<file path="src/rtl/eco32f_pkg.sv">
// eco32f_pkg: shared constants and types for the ECO32F write-back stage.
// Holds the exception link register index, default widths and the
// write-port source select enum used by eco32f_writeback_q.
package eco32f_pkg;

    localparam int DW_DEFAULT   = 32;
    localparam int AW_DEFAULT   = 5;
    localparam int EXC_LINK_REG = 30;

    // Which source owns the register-file write port in a given cycle.
    typedef enum logic [1:0] {
        SRC_NONE  = 2'd0,
        SRC_EXC   = 2'd1,
        SRC_PIPE  = 2'd2,
        SRC_QUEUE = 2'd3
    } wb_src_e;

endpackage

</file>
<file path="src/rtl/eco32f_wb_fifo.sv">
// eco32f_wb_fifo: late-result queue for the write-back stage.
// Strict FIFO of QDEPTH entries (power of two, >= 2), pointers wrap
// naturally. Pushes into a full queue and pops from an empty queue are
// ignored. The peek bus lists entries by age (index 0 = oldest) with a
// per-entry valid flag so the parent can search for forwarding matches.
module eco32f_wb_fifo #(
    parameter int W      = 37,
    parameter int QDEPTH = 4
) (
    input  logic                          clk,
    input  logic                          rst,
    input  logic                          i_push,
    input  logic [W-1:0]                  i_wdata,
    input  logic                          i_pop,
    output logic [W-1:0]                  o_head,
    output logic [$clog2(QDEPTH):0]       o_count,
    output logic                          o_full,
    output logic                          o_empty,
    output logic [QDEPTH-1:0][W-1:0]      o_peek_data,
    output logic [QDEPTH-1:0]             o_peek_valid
);

    localparam int PW = $clog2(QDEPTH);
    localparam int CW = PW + 1;

    logic [W-1:0]  r_mem [QDEPTH];
    logic [PW-1:0] r_wr_ptr;
    logic [PW-1:0] r_rd_ptr;
    logic [CW-1:0] r_count;

    logic w_do_push;
    logic w_do_pop;

    assign o_full    = (r_count == CW'(QDEPTH));
    assign o_empty   = (r_count == '0);
    assign o_count   = r_count;
    assign o_head    = r_mem[r_rd_ptr];
    assign w_do_push = i_push && !o_full;
    assign w_do_pop  = i_pop && !o_empty;

    // Storage array: data only, no reset needed.
    always_ff @(posedge clk) begin
        if (w_do_push) begin
            r_mem[r_wr_ptr] <= i_wdata;
        end
    end

    // Pointers and occupancy count.
    always_ff @(posedge clk or posedge rst) begin
        if (rst) begin
            r_wr_ptr <= '0;
            r_rd_ptr <= '0;
            r_count  <= '0;
        end else begin
            if (w_do_push) r_wr_ptr <= r_wr_ptr + 1'b1;
            if (w_do_pop)  r_rd_ptr <= r_rd_ptr + 1'b1;
            case ({w_do_push, w_do_pop})
                2'b10:   r_count <= r_count + 1'b1;
                2'b01:   r_count <= r_count - 1'b1;
                default: r_count <= r_count;
            endcase
        end
    end

    // Age-ordered view of the queue contents for the forwarding search.
    always_comb begin
        for (int k = 0; k < QDEPTH; k++) begin
            o_peek_data[k]  = r_mem[PW'(r_rd_ptr + PW'(k))];
            o_peek_valid[k] = (CW'(k) < r_count);
        end
    end

endmodule

</file>
<file path="src/rtl/eco32f_writeback_q.sv">
// eco32f_writeback_q: write-back stage with a queue for late results.
// One register-file write port shared by exceptions (link write), the
// in-order pipeline result and a FIFO of long-latency results, in that
// priority. Outputs are registered one clock after selection.
// Optional feature: define ECO32F_WB_FWD_EN to build the forwarding lookup
// (hz_addr -> hz_hit/hz_data); otherwise hz_hit and hz_data are tied to 0.
//
// Handshake: a late result is accepted on a rising edge where
// late_valid && late_ready; late_ready depends only on the registered
// queue count, so a full queue refuses a push even while it pops.
module eco32f_writeback_q
    import eco32f_pkg::*;
#(
    parameter int DW     = DW_DEFAULT,
    parameter int AW     = AW_DEFAULT,
    parameter int QDEPTH = 4
) (
    input  logic          clk,
    input  logic          rst,
    input  logic          do_exception,
    input  logic          mem_stall,
    input  logic [DW-1:0] mem_pc,
    input  logic [DW-1:0] mem_alu_result,
    input  logic [DW-1:0] mem_lsu_result,
    input  logic          mem_op_load,
    input  logic          mem_rf_r_we,
    input  logic [AW-1:0] mem_rf_r_addr,
    input  logic          late_valid,
    input  logic [DW-1:0] late_data,
    input  logic [AW-1:0] late_addr,
    output logic          late_ready,
    output logic          wb_drain_req,
    input  logic [AW-1:0] hz_addr,
    output logic          hz_hit,
    output logic [DW-1:0] hz_data,
    output logic [DW-1:0] wb_rf_r,
    output logic          wb_rf_r_we,
    output logic [AW-1:0] wb_rf_r_addr
);

    localparam int CW = $clog2(QDEPTH) + 1;
    localparam int EW = AW + DW;

    wb_src_e                     w_src;
    logic [DW-1:0]               w_sel_data;
    logic [AW-1:0]               w_sel_addr;
    logic [EW-1:0]               w_q_head;
    logic [CW-1:0]               w_q_count;
    logic                        w_q_full;
    logic                        w_q_empty;
    logic                        w_push;
    logic                        w_pop;
    logic [QDEPTH-1:0][EW-1:0]   w_peek_data;
    logic [QDEPTH-1:0]           w_peek_valid;

    logic [DW-1:0] r_wb_data;
    logic [AW-1:0] r_wb_addr;
    logic          r_wb_we;

    assign late_ready   = !w_q_full;
    assign w_push       = late_valid && late_ready;
    assign w_pop        = (w_src == SRC_QUEUE);
    assign wb_drain_req = (w_q_count >= CW'(QDEPTH - 1));

    eco32f_wb_fifo #(
        .W      (EW),
        .QDEPTH (QDEPTH)
    ) u_fifo (
        .clk          (clk),
        .rst          (rst),
        .i_push       (w_push),
        .i_wdata      ({late_addr, late_data}),
        .i_pop        (w_pop),
        .o_head       (w_q_head),
        .o_count      (w_q_count),
        .o_full       (w_q_full),
        .o_empty      (w_q_empty),
        .o_peek_data  (w_peek_data),
        .o_peek_valid (w_peek_valid)
    );

    // Pick the write-port owner and its address/data for this cycle.
    always_comb begin
        w_src      = SRC_NONE;
        w_sel_data = '0;
        w_sel_addr = '0;
        if (do_exception) begin
            w_src      = SRC_EXC;
            w_sel_data = mem_pc;
            w_sel_addr = AW'(EXC_LINK_REG);
        end else if (!mem_stall && mem_rf_r_we) begin
            w_src      = SRC_PIPE;
            w_sel_data = mem_op_load ? mem_lsu_result : mem_alu_result;
            w_sel_addr = mem_rf_r_addr;
        end else if (!w_q_empty) begin
            w_src      = SRC_QUEUE;
            w_sel_data = w_q_head[DW-1:0];
            w_sel_addr = w_q_head[EW-1:DW];
        end
    end

    // Register the selected write; register 0 is never written, and idle
    // cycles hold address/data with the enable dropped.
    always_ff @(posedge clk or posedge rst) begin
        if (rst) begin
            r_wb_data <= '0;
            r_wb_addr <= '0;
            r_wb_we   <= 1'b0;
        end else if (w_src == SRC_NONE) begin
            r_wb_we   <= 1'b0;
        end else begin
            r_wb_data <= w_sel_data;
            r_wb_addr <= w_sel_addr;
            r_wb_we   <= (w_sel_addr != '0);
        end
    end

    assign wb_rf_r      = r_wb_data;
    assign wb_rf_r_addr = r_wb_addr;
    assign wb_rf_r_we   = r_wb_we;

`ifdef ECO32F_WB_FWD_EN
    // Forwarding search: queued entries commit after the registered write,
    // so they override it, and younger queue entries override older ones.
    always_comb begin
        hz_hit  = 1'b0;
        hz_data = '0;
        if (hz_addr != '0) begin
            if (r_wb_we && (r_wb_addr == hz_addr)) begin
                hz_hit  = 1'b1;
                hz_data = r_wb_data;
            end
            for (int k = 0; k < QDEPTH; k++) begin
                if (w_peek_valid[k] && (w_peek_data[k][EW-1:DW] == hz_addr)) begin
                    hz_hit  = 1'b1;
                    hz_data = w_peek_data[k][DW-1:0];
                end
            end
        end
    end
`else
    logic w_fwd_unused;

    // Lookup not built: outputs tied off, lookup inputs intentionally ignored.
    always_comb begin
        hz_hit  = 1'b0;
        hz_data = '0;
    end
    assign w_fwd_unused = ^{hz_addr, w_peek_data, w_peek_valid};
`endif

endmodule

</file>
<file path="config.mk">
export PLATFORM = asap7
export DESIGN_NAME = eco32f_writeback_q
export DESIGN_NICKNAME = d
export VERILOG_FILES = /design/src/rtl/eco32f_pkg.sv /design/src/rtl/eco32f_wb_fifo.sv /design/src/rtl/eco32f_writeback_q.sv
export SDC_FILE = /design/constraint.sdc
export NUM_CORES = 1
export LEC_CHECK = 0
export BUFFER_PORTS_ARGS = -buffer_cell BUFx3_ASAP7_75t_R
export CAP_MARGIN = 20
export CORE_MARGIN = 1.2
export CORE_UTILIZATION = 53
export CORNER = TC
export DETAILED_ROUTE_END_ITERATION = 10
export PLACE_DENSITY_LB_ADDON = 0.3
export SLEW_MARGIN = 5
export SYNTH_ARGS = -nofsm -noshare
export SYNTH_HDL_FRONTEND = slang
export SYNTH_SLANG_ARGS = --single-unit
</file>
<file path="constraint.sdc">
# times in ps, capacitances in fF
create_clock -name clk -period 310 [get_ports clk]
set_clock_uncertainty 10 [all_clocks]
set_input_delay 15.5 -clock clk [delete_from_list [all_inputs] [get_ports clk]]
set_output_delay 15.5 -clock clk [all_outputs]
set_load 3 [all_outputs]
</file>
## After elaboration in Yosys (flattened, before gate mapping)

Memories as Yosys holds them, arrays and structs flattened.
Index checks and enable logic that the tools add are counted.

- Memories: 1
- Register bits: 45
- Bits in writable memories: 148
- Output and inout bits: 73
- Bits of input ports: 150
- Word-level logic and storage cells: 41

- Multiplexer cells: 14
- Reductions and logical operators: 11
- $add $sub $neg: 4
- Equality and inequality tests: 4
- Magnitude comparators: 1

Memories:

| memory | depth | bits a word | read ports | clocked after memory_dff | wr ports | line | source |
|---|---|---|---|---|---|---|---|
| u_fifo.r_mem | 4 | 37 | 1 | 0 | 1 | eco32f_wb_fifo.sv:26 | `logic [W-1:0] r_mem [QDEPTH];` |

Operator list:

| cell | count |
|---|---|
| $mux 32 | 4 |
| $mux 5 | 3 |
| $mux 2 | 3 |
| $pmux 3 s2 | 1 |
| $reduce_bool 5->1 | 1 |
| $add 2x1->2 const B | 2 |
| $eq 2x2->1 const B | 2 |
| $logic_and 1x1->1 | 4 |
| $add 3x1->3 const B | 1 |
| $eq 3x3->1 const B | 1 |
| $ge 3x2->1 const B | 1 |
| $logic_not 1->1 | 3 |
| $logic_not 3->1 | 1 |
| $mux 1 | 3 |
| $sub 3x1->3 const B | 1 |
| $eq 2x1->1 const B | 1 |
| $logic_not 2->1 | 1 |
| $reduce_bool 2->1 | 1 |

## Longest topological paths before layout

Gate-level depths: netlist of run 1.

- Depth after elaboration: 8
- Mapped depth: 8
- Gate-level depth less buffers: 5

## Modules after synthesis

From an unflattened synthesis of run 1, not the netlist that was laid out.

- Cell total of the unflattened synthesis: 1,641
- Area, all modules: 187.790 um^2

Modules (own cells, without submodules):

| module | sequential area each (um^2) | cells each | instances | area an instance (um^2) |
|---|---|---|---|---|
| eco32f_wb_fifo | 45.810 | 1,308 | 1 | 146.208 |
| eco32f_writeback_q | 14.405 | 333 | 1 | 41.582 |

## Least setup slack after synthesis of run 1

OpenSTA, ideal clock, no wires.

- Path type: reg-to-reg
- Start point: register u_fifo.r_count[1] (netlist: u_fifo.o_count[1])
- End point: register u_fifo.r_count[0] (netlist: u_fifo.o_count[0])
- Data required time: 281.2 ps
- Library setup time: 18.8 ps
- Stages on the path, launching flop included: 7
- Setup slack: 33.2 ps
- Clock period less this slack: 276.8 ps
- Data arrival time: 248.0 ps
- Buffers on the path: 2
- Path through: DFFASRHQNx1 > NAND3x1 > OA211x2 > BUFx3 > BUFx4f > XNOR2x2 > XNOR2x2

- Longest elaborated chain between the ends: 8
- Elaborated cells on any way between the ends: 15
- Those cells by class: eq/ne: 4; mux: 4; reduce/logical: 7

RTL lines:

| element | line | source |
|---|---|---|
| from (decl) | eco32f_wb_fifo.sv:29 | `logic [CW-1:0] r_count;` |
| from (signal assigned) | eco32f_wb_fifo.sv:58 | `2'b10: r_count <= r_count + 1'b1;` |
| from (signal assigned) | eco32f_wb_fifo.sv:59 | `2'b01: r_count <= r_count - 1'b1;` |
| from (signal assigned) | eco32f_wb_fifo.sv:60 | `default: r_count <= r_count;` |
| $logic_not 3->1 | eco32f_wb_fifo.sv:35 | `assign o_empty = (r_count == '0);` |
| $mux 2 | eco32f_writeback_q.sv:95 | `end else if (!w_q_empty) begin` |
| $mux 2 | eco32f_writeback_q.sv:91 | `end else if (!mem_stall && mem_rf_r_we) begin` |
| $mux 2 | eco32f_writeback_q.sv:87 | `if (do_exception) begin` |
| $eq 2x2->1 | eco32f_writeback_q.sv:62 | `assign w_pop = (w_src == SRC_QUEUE);` |
| $logic_and 1x1->1 | eco32f_wb_fifo.sv:39 | `assign w_do_pop = i_pop && !o_empty;` |
| $eq 2x1->1 or $eq 2x2->1 (tied branches) | eco32f_wb_fifo.sv:57 | `case ({w_do_push, w_do_pop})` |
| $pmux 3 s2 or $reduce_bool 2->1 (tied branches) | -- |  |

Several ways; a longest one is shown, not always the timed one.
A chain may end at the register's enable or synchronous reset.

## Worst setup path after layout of run 1

- Start point: register u_fifo.r_rd_ptr[1]
- End point: register r_wb_data[2] (netlist: wb_rf_r[2])

- Longest elaborated chain between the ends: 4

RTL lines:

| element | line | source |
|---|---|---|
| from (decl) | eco32f_wb_fifo.sv:28 | `logic [PW-1:0] r_rd_ptr;` |
| from (signal assigned) | eco32f_wb_fifo.sv:56 | `if (w_do_pop) r_rd_ptr <= r_rd_ptr + 1'b1;` |
| $mem_v2 4x37 | -- |  |
| $mux 32 | eco32f_writeback_q.sv:95 |  |
| $mux 32 | eco32f_writeback_q.sv:91 |  |
| $mux 32 | eco32f_writeback_q.sv:87 |  |
| to (signal assigned) | eco32f_writeback_q.sv:112 | `r_wb_data <= w_sel_data;` |
| to (decl) | eco32f_writeback_q.sv:56 | `logic [DW-1:0] r_wb_data;` |

No other way between the ends.

==> key figures, run 1 <==
Worst setup path
  • Crit-path max cell delay: about 68 ps
  • CP Cell Sequence: INVx1 > BUFx6f > OA211x2 > OAI21x1 > OAI21x1 > AO221x1 > BUFx2
  • Crit path max-delay family: compound AO/OA/AOI/OAI gates
  • WP data arrival: ~380 ps
  • Worst Setup End Kind: flip-flop
  • Required time worst endpoint: around 380 ps
  • Worst path buffer plus inverter count: 3
  • Worst path slowest cell: DFFASRHQNx1
  • Critical path class: reg2reg
  • Cell mode on critical path: OAI21x1
  • Crit start category: flip-flop
  • Crit Path Max Fanout: 28

STA
  • Slew @ Worst Pin: between 100 and 150 ps
  • Max Clock Freq: roughly 3300 MHz
  • Hold_ws: between 1 and 1.5 ps
  • Final setup fails: 0
  • Pins Over Slew Limit: 0
  • Max_slew headroom: 55.7%
  • Final hold vios: 0
  • Period utilization: a little over nine tenths
  • Tmin final: between 300 and 400 ps
  • Setup WS post-layout: about 3.3 ps

Route
  • Drt pass-1 iters: 5
  • Final WL: roughly 3.6 mm
  • Avg WL per Cell: 1.98 um
  • WL M3: around 1.7 mm
  • Vias: 11,800
  • Routed Antenna Nets: 0
  • DRC violations left: 0
  • M2 WL: between 1 and 1.5 mm
  • M4 wire len: ~450 um
  • Initial DRC Count: roughly 270
  • Average via count per standard cell: roughly 6.5

Placement
  • Port-buffer cells: 184
  • Dpl hpwl: 2.19 mm
  • GPL Wtd Cong: around 0.55
  • Post-DP Area: approximately 160 um2
  • Post-place setup slack: around 9.4 ps

Synth
  • Cell count after synthesis: between 1,000 and 1,500
  • Synth Area per Inst: 0.128 um2
  • Synth top area cells: DFFHQNx1, AO21x1, DFFASRHQNx1
  • YS warnings: 1
  • Post-synthesis cell type count: 29
  • Sequential share of the synthesized area: a little over two fifths
  • Synth async-reset ratio: roughly a quarter
  • #FFs+latches synth: 193
  • Synth cell count leaders: AO21x1, DFFHQNx1, NOR2x1
  • Syn Std Cell Area: ~140 um2
  • Synth top area share: between 30% and 40%
  • Largest area contributor in the netlist: DFFHQNx1
  • Top FF cell, synth: DFFHQNx1
  • Most numerous cell in the Yosys netlist: AO21x1

Die
  • Die footprint: roughly 350 um2
  • Die H: 18.6 um
  • Initial Utilization: between 50% and 60%
  • Site Rows: 59
  • # IOs: between 200 and 250
  • Die X: 18.6 um
  • Core outline area: about 260 um2

Global routing
  • Vias in the first global route: around 10,000
  • First-pass GRT wire length: between 5 and 6 mm
  • GRT Total Usage: between 10% and 20%
  • GRT Residual Overflow: 0
  • Largest net degree at the start of global routing: 49

Layout
  • Register Area: approximately 60 um2
  • Area grow syn2layout: 37.7%
  • Fin area: between 150 and 200 um2
  • Nets: about 1,800
  • Fraction of layout cells with a size suffix above 1: between 40% and 50%
  • Antenna Cells: 0
  • Area of the multi-input gates: between 60 and 70 um2
  • Layout fillers: 1,202

CTS
  • Number of H-tree levels: 4
  • CTS Buffer Depth: 2
  • Num CTS Buffers: 17
  • CTS tree: done
  • CTS root buf: BUFx4
  • Clock transition at path regs: 18 ps
  • Later-pin clock latency in the skew report: 86 ps
  • Clock sinks: around 190

Pwr
  • Maximum vdd drop: about 9.7 mV
  • Tot Pwr: approximately 4400 uW
  • Pleak: ~0.16 uW
  • Power density over the cells: approximately 23,000 nW/um2

Min path
  • HP Class: in2reg

Run
  • Max-cap viol count: 0

Run status
  • Status: finished, final reports clean
[power by group]
group / internal [uW] / switching [uW]
sequential: 1370 / 266
combinational: 1080 / 966
clock: 398 / 280
[worst paths after layout]
kind                                startpoint                   to  slack, ps  depth (start not counted)
setup / recovery            u_fifo.r_rd_ptr[1]           wb_rf_r[2]          3                          7
hold / removal                       mem_stall          wb_rf_r[18]          1                          5
setup reg to reg            u_fifo.r_rd_ptr[1]           wb_rf_r[2]          3                          7
hold reg to reg            u_fifo.r_mem[1][32]  u_fifo.r_mem[1][32]         60                          2
max in group asynchronous                  rst          wb_rf_r[21]        167                          7
min in group asynchronous                  rst           wb_rf_r[5]         18                          6
[flip-flops by register name (all words and copies together), names as in the netlist]
register / cells
u_fifo.r_mem: 148
wb_rf_r: 32
wb_rf_r_addr: 5
u_fifo.o_count: 3
u_fifo.r_rd_ptr: 2
u_fifo.r_wr_ptr: 2
wb_rf_r_we: 1
[metrics by stage]
| step | cells | util [%] | TNS (ps) |
|---|---|---|---|
| finish | 1808 | 74.8 | 0 |
| global route | 1808 | 74.8 | -6.68 |
| CTS | 1709 | 71.9 | 0 |
| detailed placement | 1391 | 61.2 | 0 |
| global placement | 1391 | 61.2 | 0 |
| floorplan | 1164 | - | 0 |
[layer usage]
| layer | share of wire, % | track usage (%) |
|---|---|---|
| M2 | 36 | 28.1 |
| M3 | 48 | 21.7 |
| M4 | 12 | 2.67 |
| M5 | 3.3 | 3.26 |
| M6 | 0 | 0 |
| M7 | 0 | 0 |
[kinds of logic (layout without fill, tap and decap cells)]
group / after synthesis / in the layout / share of synthesized area (%)
AO/OA/AOI/OAI: 365 / 365 / 26.9
AND/OR/NAND/NOR: 301 / 301 / 19.0
buffers and inverters: 220 / 746 / 10.2
flip-flops: 193 / 193 / 43.1
XOR/XNOR: 7 / 7 / 0.804
other: 2 / 78 / 0.0626
[repair_timing]
| item | CTS | global route |
|---|---|---|
| endpoints found under the hold margin | 236 | 33 |
| setup buffers | 0 | 2 |
| gates resized for setup | 0 | 7 |
| hold buffers | 286 | 97 |
| endpoints found under the setup margin | 0 | 63 |
[worst min-delay path: cells and delay by family]
| family | cells | cell delay [ps] |
|---|---|---|
| buffers and inverters | 3 | 49 |
| AOI/OAI and AO/OA | 2 | 47 |
[cells in the final DEF (no fill, tap or decap), types with 17 or more instances in the layout]
| master | n |
|---|---|
| INVx1 | 107 |
| AND2x2 | 37 |
| BUFx6f | 17 |
| OA211x2 | 60 |
| OR2x2 | 29 |
| OAI21x1 | 52 |
| AO221x1 | 19 |
| AND3x1 | 18 |
| TIELOx1 | 33 |
| NOR2x1 | 148 |
| DFFASRHQNx1 | 45 |
| DFFHQNx1 | 148 |
| BUFx2 | 384 |
| BUFx10 | 19 |
| BUFx3 | 200 |
| NAND2x1 | 59 |
| AO21x1 | 206 |
| TIEHIx1 | 45 |
[final cells by class]
type	instances	area share (%)
clock buffers	26	2.99
clock inverters	6	0.402
inverters	109	2.50
multi-input cells	673	33.9
flip-flops and latches	193	31.3
well taps	118	1.79
tie cells	78	1.77
repair buffers	605	25.4
No activity file was read; power rests on OpenSTA's default activity.
==> inputs of run 2 (changes only) <==
--- a/config.mk
+++ b/config.mk
@@ -15,4 +15,6 @@
 export SLEW_MARGIN = 5
 export SYNTH_ARGS = -nofsm -noshare
 export SYNTH_HDL_FRONTEND = slang
+export SYNTH_HIERARCHICAL = 1
+export SYNTH_MINIMUM_KEEP_SIZE = 0
 export SYNTH_SLANG_ARGS = --single-unit
==> run 2 against run 1 <==
The run now ends with setup timing unresolved. Critical endpoint is now u_fifo/r_mem[0][1]. Hold slack gained 1.1 ps. Global-route usage grew 0.17 points. Largest cell class unchanged. Highest routed layer unchanged. Register-to-register slack lost 9.9 ps. Cell area grew 4.4%.
==> key figures, run 2 <==
Layout
  • Number of flip-flops in the largest register: 148
  • Area of the multi-input gates: between 70 and 80 um2
  • Layout fillers: between 1,000 and 1,500
  • Reg with most FFs: u_fifo/r_mem
  • Antenna Cells: 0
  • Register Area: about 60 um2
  • Area grow syn2layout: 37.0%
  • Most frequent cells in the layout: BUFx2, BUFx3, AO21x1, DFFHQNx1, INVx1
  • Nets: between 1,500 and 2,000
  • Fraction of layout cells with a size suffix above 1: between 50% and 60%
  • Fin area: between 200 and 250 um2
  • Most common cell after layout, fill and taps aside: BUFx2

STA
  • Slew @ Worst Pin: 132 ps
  • Final hold vios: 0
  • Pins Over Slew Limit: 0
  • Final setup fails: between 50 and 60
  • Setup WS post-layout: -6.58 ps
  • Period utilization: 102%
  • Fin Setup TNS: -134 ps
  • Max Clock Freq: 3160 MHz
  • Tmin final: around 320 ps
  • Max_slew headroom: 58.7%
  • Hold_ws: between 2 and 2.5 ps
  • RSZ-0062 raised after global routing: yes

Die
  • # IOs: about 220
  • Site Rows: 61
  • Die X: between 15 and 20 um
  • Die H: between 15 and 20 um
  • Core outline area: 273 um2
  • Die footprint: approximately 360 um2
  • Initial Utilization: 53.7%

Worst setup path
  • Crit Path Max Fanout: 23
  • Required time worst endpoint: 380 ps
  • Crit start category: flip-flop
  • Worst Setup End Kind: flip-flop
  • WP data arrival: around 390 ps
  • Setup slack, reg-to-reg: -7 ps
  • Critical path class: reg2reg

Min path
  • HP Class: in2reg

Pwr
  • Power density over the cells: roughly 24,000 nW/um2
  • Tot Pwr: ~4700 uW
  • Pleak: around 0.17 uW
  • Maximum vdd drop: between 10 and 15 mV

Route
  • Vias: around 12,000
  • Final WL: around 3.7 mm
  • Avg WL per Cell: 2.01 um
  • Average via count per standard cell: roughly 6.7
  • Drt pass-1 iters: 6
  • Initial DRC Count: 254
  • Routed Antenna Nets: 0
  • DRC violations left: 0

Run status
  • Status: finished, violations left
  • Violated checks: setup timing

CTS
  • CTS tree: done
  • Number of H-tree levels: 4
  • Clock sinks: 193
  • Clock transition at path regs: a little under 20 ps
  • Later-pin clock latency in the skew report: a little under 90 ps
  • CTS Buffer Depth: 2
  • CTS root buf: BUFx4
  • Num CTS Buffers: 17

Global routing
  • GRT Total Usage: a little under an eighth
  • Vias in the first global route: ~11,000
  • First-pass GRT wire length: ~5.5 mm
  • GRT Residual Overflow: 0
  • Largest net degree at the start of global routing: between 60 and 70

Placement
  • Post-DP Area: approximately 170 um2
  • Dpl hpwl: 2.27 mm
  • Port-buffer cells: between 150 and 200
  • GPL Wtd Cong: around 0.53
  • Post-place setup slack: -2.58 ps

Synth
  • YS warnings: 33
  • Syn Std Cell Area: between 100 and 150 um2
  • Synth Area per Inst: between 0.1 and 0.15 um2
  • Cell count after synthesis: between 1,000 and 1,500

Run
  • Max-cap viol count: 0
[run 2: per-layer routing]
layer	vias up	routed length, um	GRT usage [%]
M1	4815	-	-
M2	6454	1320	28.6
M3	837	1790	22.6
M4	115	478	2.62
M5	0	107	2.63
M6	0	0	0
M7	-	0	0
[run 2: area by class of cell]
cell class	count	area share, %
clock buffers	18	1.89
multi-input cells	702	35.7
repair buffers	579	24.5
inverters	128	2.84
flip-flops and latches	193	30.0
well taps	122	1.77
tie cells	78	1.70
clock inverters	14	1.63
[run 2: critical path: stages, from the launching register on]
cell and delay [ps]:
DFFASRHQNx1 78, NAND2x2 24, NOR2x1 15, INVx2 12, AND2x4 23, AND2x4 19, OA211x2 44, BUFx12f 33
NOR2x1 16, AO21x1 23
[run 2: timing repair]
| action | in CTS | in global routing |
|---|---|---|
| pin swaps | 0 | 8 |
| gates cloned | 0 | 8 |
| hold buffers | 295 | 22 |
| setup endpoints to repair | 28 | 126 |
| endpoints found under the hold margin | 235 | 17 |
| setup buffers | 5 | 16 |
| resized for setup | 2 | 23 |
[run 2: final timing paths]
path,start,end,cells past startpoint
worst max-delay path,u_fifo/o_count[0],u_fifo/r_mem[0][1],9
worst min-delay path,mem_lsu_result[1],wb_rf_r[1],5
worst max register to register,u_fifo/o_count[0],u_fifo/r_mem[0][1],9
worst min register to register,u_fifo/r_mem[1][31],u_fifo/r_mem[1][31],2
max in group asynchronous,rst,wb_rf_r[14],7
min in group asynchronous,rst,u_fifo/o_count[0],7
[run 2: where the power goes]
part | internal (uW) | switching, uW | leakage [uW]
Clock | 291 | 316 | 0.00784
Combinational | 1340 | 1100 | 0.121
Sequential | 1390 | 295 | 0.0419
[run 2: per-stage QoR]
step	utilization [%]	instances
floorplan	-	1240
global placement	60.8	1456
detailed placement	60.8	1456
CTS	71.5	1788
global route	73.6	1834
finish	73.6	1834
==> inputs of run 3 (changes only) <==
--- a/config.mk
+++ b/config.mk
@@ -11,6 +11,7 @@
 export CORE_UTILIZATION = 53
 export CORNER = TC
 export DETAILED_ROUTE_END_ITERATION = 10
+export MAX_ROUTING_LAYER = M5
 export PLACE_DENSITY_LB_ADDON = 0.3
 export SLEW_MARGIN = 5
 export SYNTH_ARGS = -nofsm -noshare
==> run 3 against run 2 <==
The flow still finishes with violations (setup timing). Core utilization shrank 0.096 points. Sequential cell count is the same. Register-to-register slack is essentially flat. Critical path type unchanged. Largest cell class unchanged.
==> key figures, run 3 (same netlist as run 2, synthesis figures left out) <==
Run status
  • Status: finished, violations left
  • Violated checks: setup timing

CTS
  • Clock transition at path regs: between 15 and 20 ps
  • Later-pin clock latency in the skew report: between 80 and 90 ps
  • CTS tree: done
  • Number of H-tree levels: 4
  • Clock sinks: around 190
  • Num CTS Buffers: 17
  • CTS root buf: BUFx4
  • CTS Buffer Depth: 2

Pwr
  • Maximum vdd drop: around 12 mV
  • Pleak: ~0.17 uW
  • Power density over the cells: around 23,000 nW/um2

Placement
  • GPL Wtd Cong: 0.579
  • Dpl hpwl: approximately 2.2 mm
  • Port-buffer cells: 184
  • Post-place setup slack: -0.365 ps

Run
  • Max-cap viol count: 0

Route
  • Routed Antenna Nets: 0
  • Initial DRC Count: ~240
  • M2 WL: approximately 1.3 mm
  • Top Metal Used: M5
  • Final WL: 3.62 mm
  • Avg WL per Cell: just under 2 um
  • Vias: 12,200
  • M4 wire len: roughly 460 um
  • Average via count per standard cell: about 6.6
  • Drt pass-1 iters: 6
  • WL M3: around 1.7 mm
  • DRC violations left: 0

Layout
  • Most frequent cells in the layout: BUFx2, BUFx3, AO21x1, DFFHQNx1, INVx1
  • Reg with most FFs: u_fifo/r_mem
  • Most common cell after layout, fill and taps aside: BUFx2
  • Antenna Cells: 0
  • Number of flip-flops in the largest register: between 100 and 150
  • Area grow syn2layout: 36.9%
  • Nets: around 1,900
  • Final core occ: roughly three quarters
  • Fraction of layout cells with a size suffix above 1: 53.1%

Worst setup path
  • Crit Path Max Fanout: 32
  • Crit start category: flip-flop
  • Setup slack, reg-to-reg: -6 ps
  • Critical path class: reg2reg
  • WP data arrival: 385 ps
  • Required time worst endpoint: 378 ps
  • Worst Setup End Kind: flip-flop

STA
  • Max_slew headroom: between 50% and 60%
  • Final setup fails: 40
  • Tmin final: 316 ps
  • Final hold vios: 0
  • Max Clock Freq: 3160 MHz
  • RSZ-0062 raised after global routing: yes
  • Slew @ Worst Pin: approximately 130 ps
  • Period utilization: 102%
  • Hold_ws: 3.35 ps
  • Setup WS post-layout: -6.29 ps
  • Pins Over Slew Limit: 0
  • Fin Setup TNS: -94.1 ps

Die
  • Die X: between 15 and 20 um
  • Die footprint: 362 um2
  • # IOs: about 220
  • Core outline area: 273 um2
  • Site Rows: a little over 60
  • Die H: between 15 and 20 um
  • Initial Utilization: between 50 and 60%

Min path
  • HP Class: in2reg

Global routing
  • GRT Residual Overflow: 0
  • Vias in the first global route: ~11,000
  • First-pass GRT wire length: about 5.4 mm
  • Largest net degree at the start of global routing: 57
  • GRT Total Usage: around 15%
==> run 3: changes by cell type in the layout (fill, tap and decap cells not counted), moves of 2 or more <==
cell,before,now
BUFx3,230,218
NOR2x1,55,57
INVx3,2,6
BUFx6f,14,12
NOR2x2,61,59
BUFx2,318,348
BUFx10,16,20
CKINVDCx5p33,5,2
INVx5,1,3
INVx6,4,2
BUFx4f,4,1
==> run 3: final cells by class <==
cell class / instances / area (um2)
Clock inverter: 15 / 2.57
Tie cell: 78 / 3.41
Timing Repair Buffer: 594 / 50.4
Multi-Input combinational cell: 702 / 71.4
Sequential cell: 193 / 60.2
Inverter: 128 / 5.72
Fill cell: 1251 / 72.4
Clock buffer: 17 / 3.37
Tap cell: 122 / 3.56
==> run 3: what timing repair did <==
item | 4_1_cts | 5_1_grt
setup buffers | 3 | 7
gates cloned | 0 | 6
setup endpoints to repair | 15 | 92
hold buffers | 298 | 50
pin swaps | 0 | 6
endpoints found under the hold margin | 234 | 33
resized for setup | 1 | 23
==> run 3: critical path: stages, from the launching register on <==
cell         delay, ps
DFFASRHQNx1         75
AND3x1              45
INVx4               10
OA211x2             43
BUFx6f              30
AO222x2             52
OA21x2              25
==> run 3: power by group <==
| part | internal (uW) | total, uW | switching, uW | leakage, uW |
|---|---|---|---|---|
| Combinational | 1330 | 2420 | 1090 | 0.122 |
| Clock | 256 | 560 | 304 | 0.00695 |
| Sequential | 1390 | 1680 | 292 | 0.0419 |
| Total | 2980 | 4660 | 1690 | 0.171 |
==> run 3: metal layers <==
| layer | vias up | GRT usage [%] |
|---|---|---|
| M7 | - | - |
| M4 | 120 | 2.55 |
| M5 | 0 | 3.01 |
| M1 | 4845 | - |
| M2 | 6384 | 28.4 |
| M6 | 0 | - |
| M3 | 809 | 21.3 |
==> run 3: final timing paths <==
kind	from	endpoint	cells after the start
worst max-delay path	u_fifo/o_count[0]	wb_rf_r[14]	6
worst min-delay path	mem_pc[20]	wb_rf_r[20]	5
worst max register to register	u_fifo/o_count[0]	wb_rf_r[14]	6
worst min register to register	u_fifo/r_mem[1][34]	u_fifo/r_mem[1][34]	2
max in group asynchronous	rst	wb_rf_r[16]	7
min in group asynchronous	rst	u_fifo/r_rd_ptr[0]	7
==> run 3: through the flow <==
stage | cells | area, um2 | total power [uW]
floorplan | 1240 | 155 | 3650
global placement | 1453 | 166 | 3890
detailed placement | 1453 | 166 | 3910
CTS | 1786 | 194 | 4570
global route | 1849 | 201 | 4820
finish | 1849 | 201 | 4660
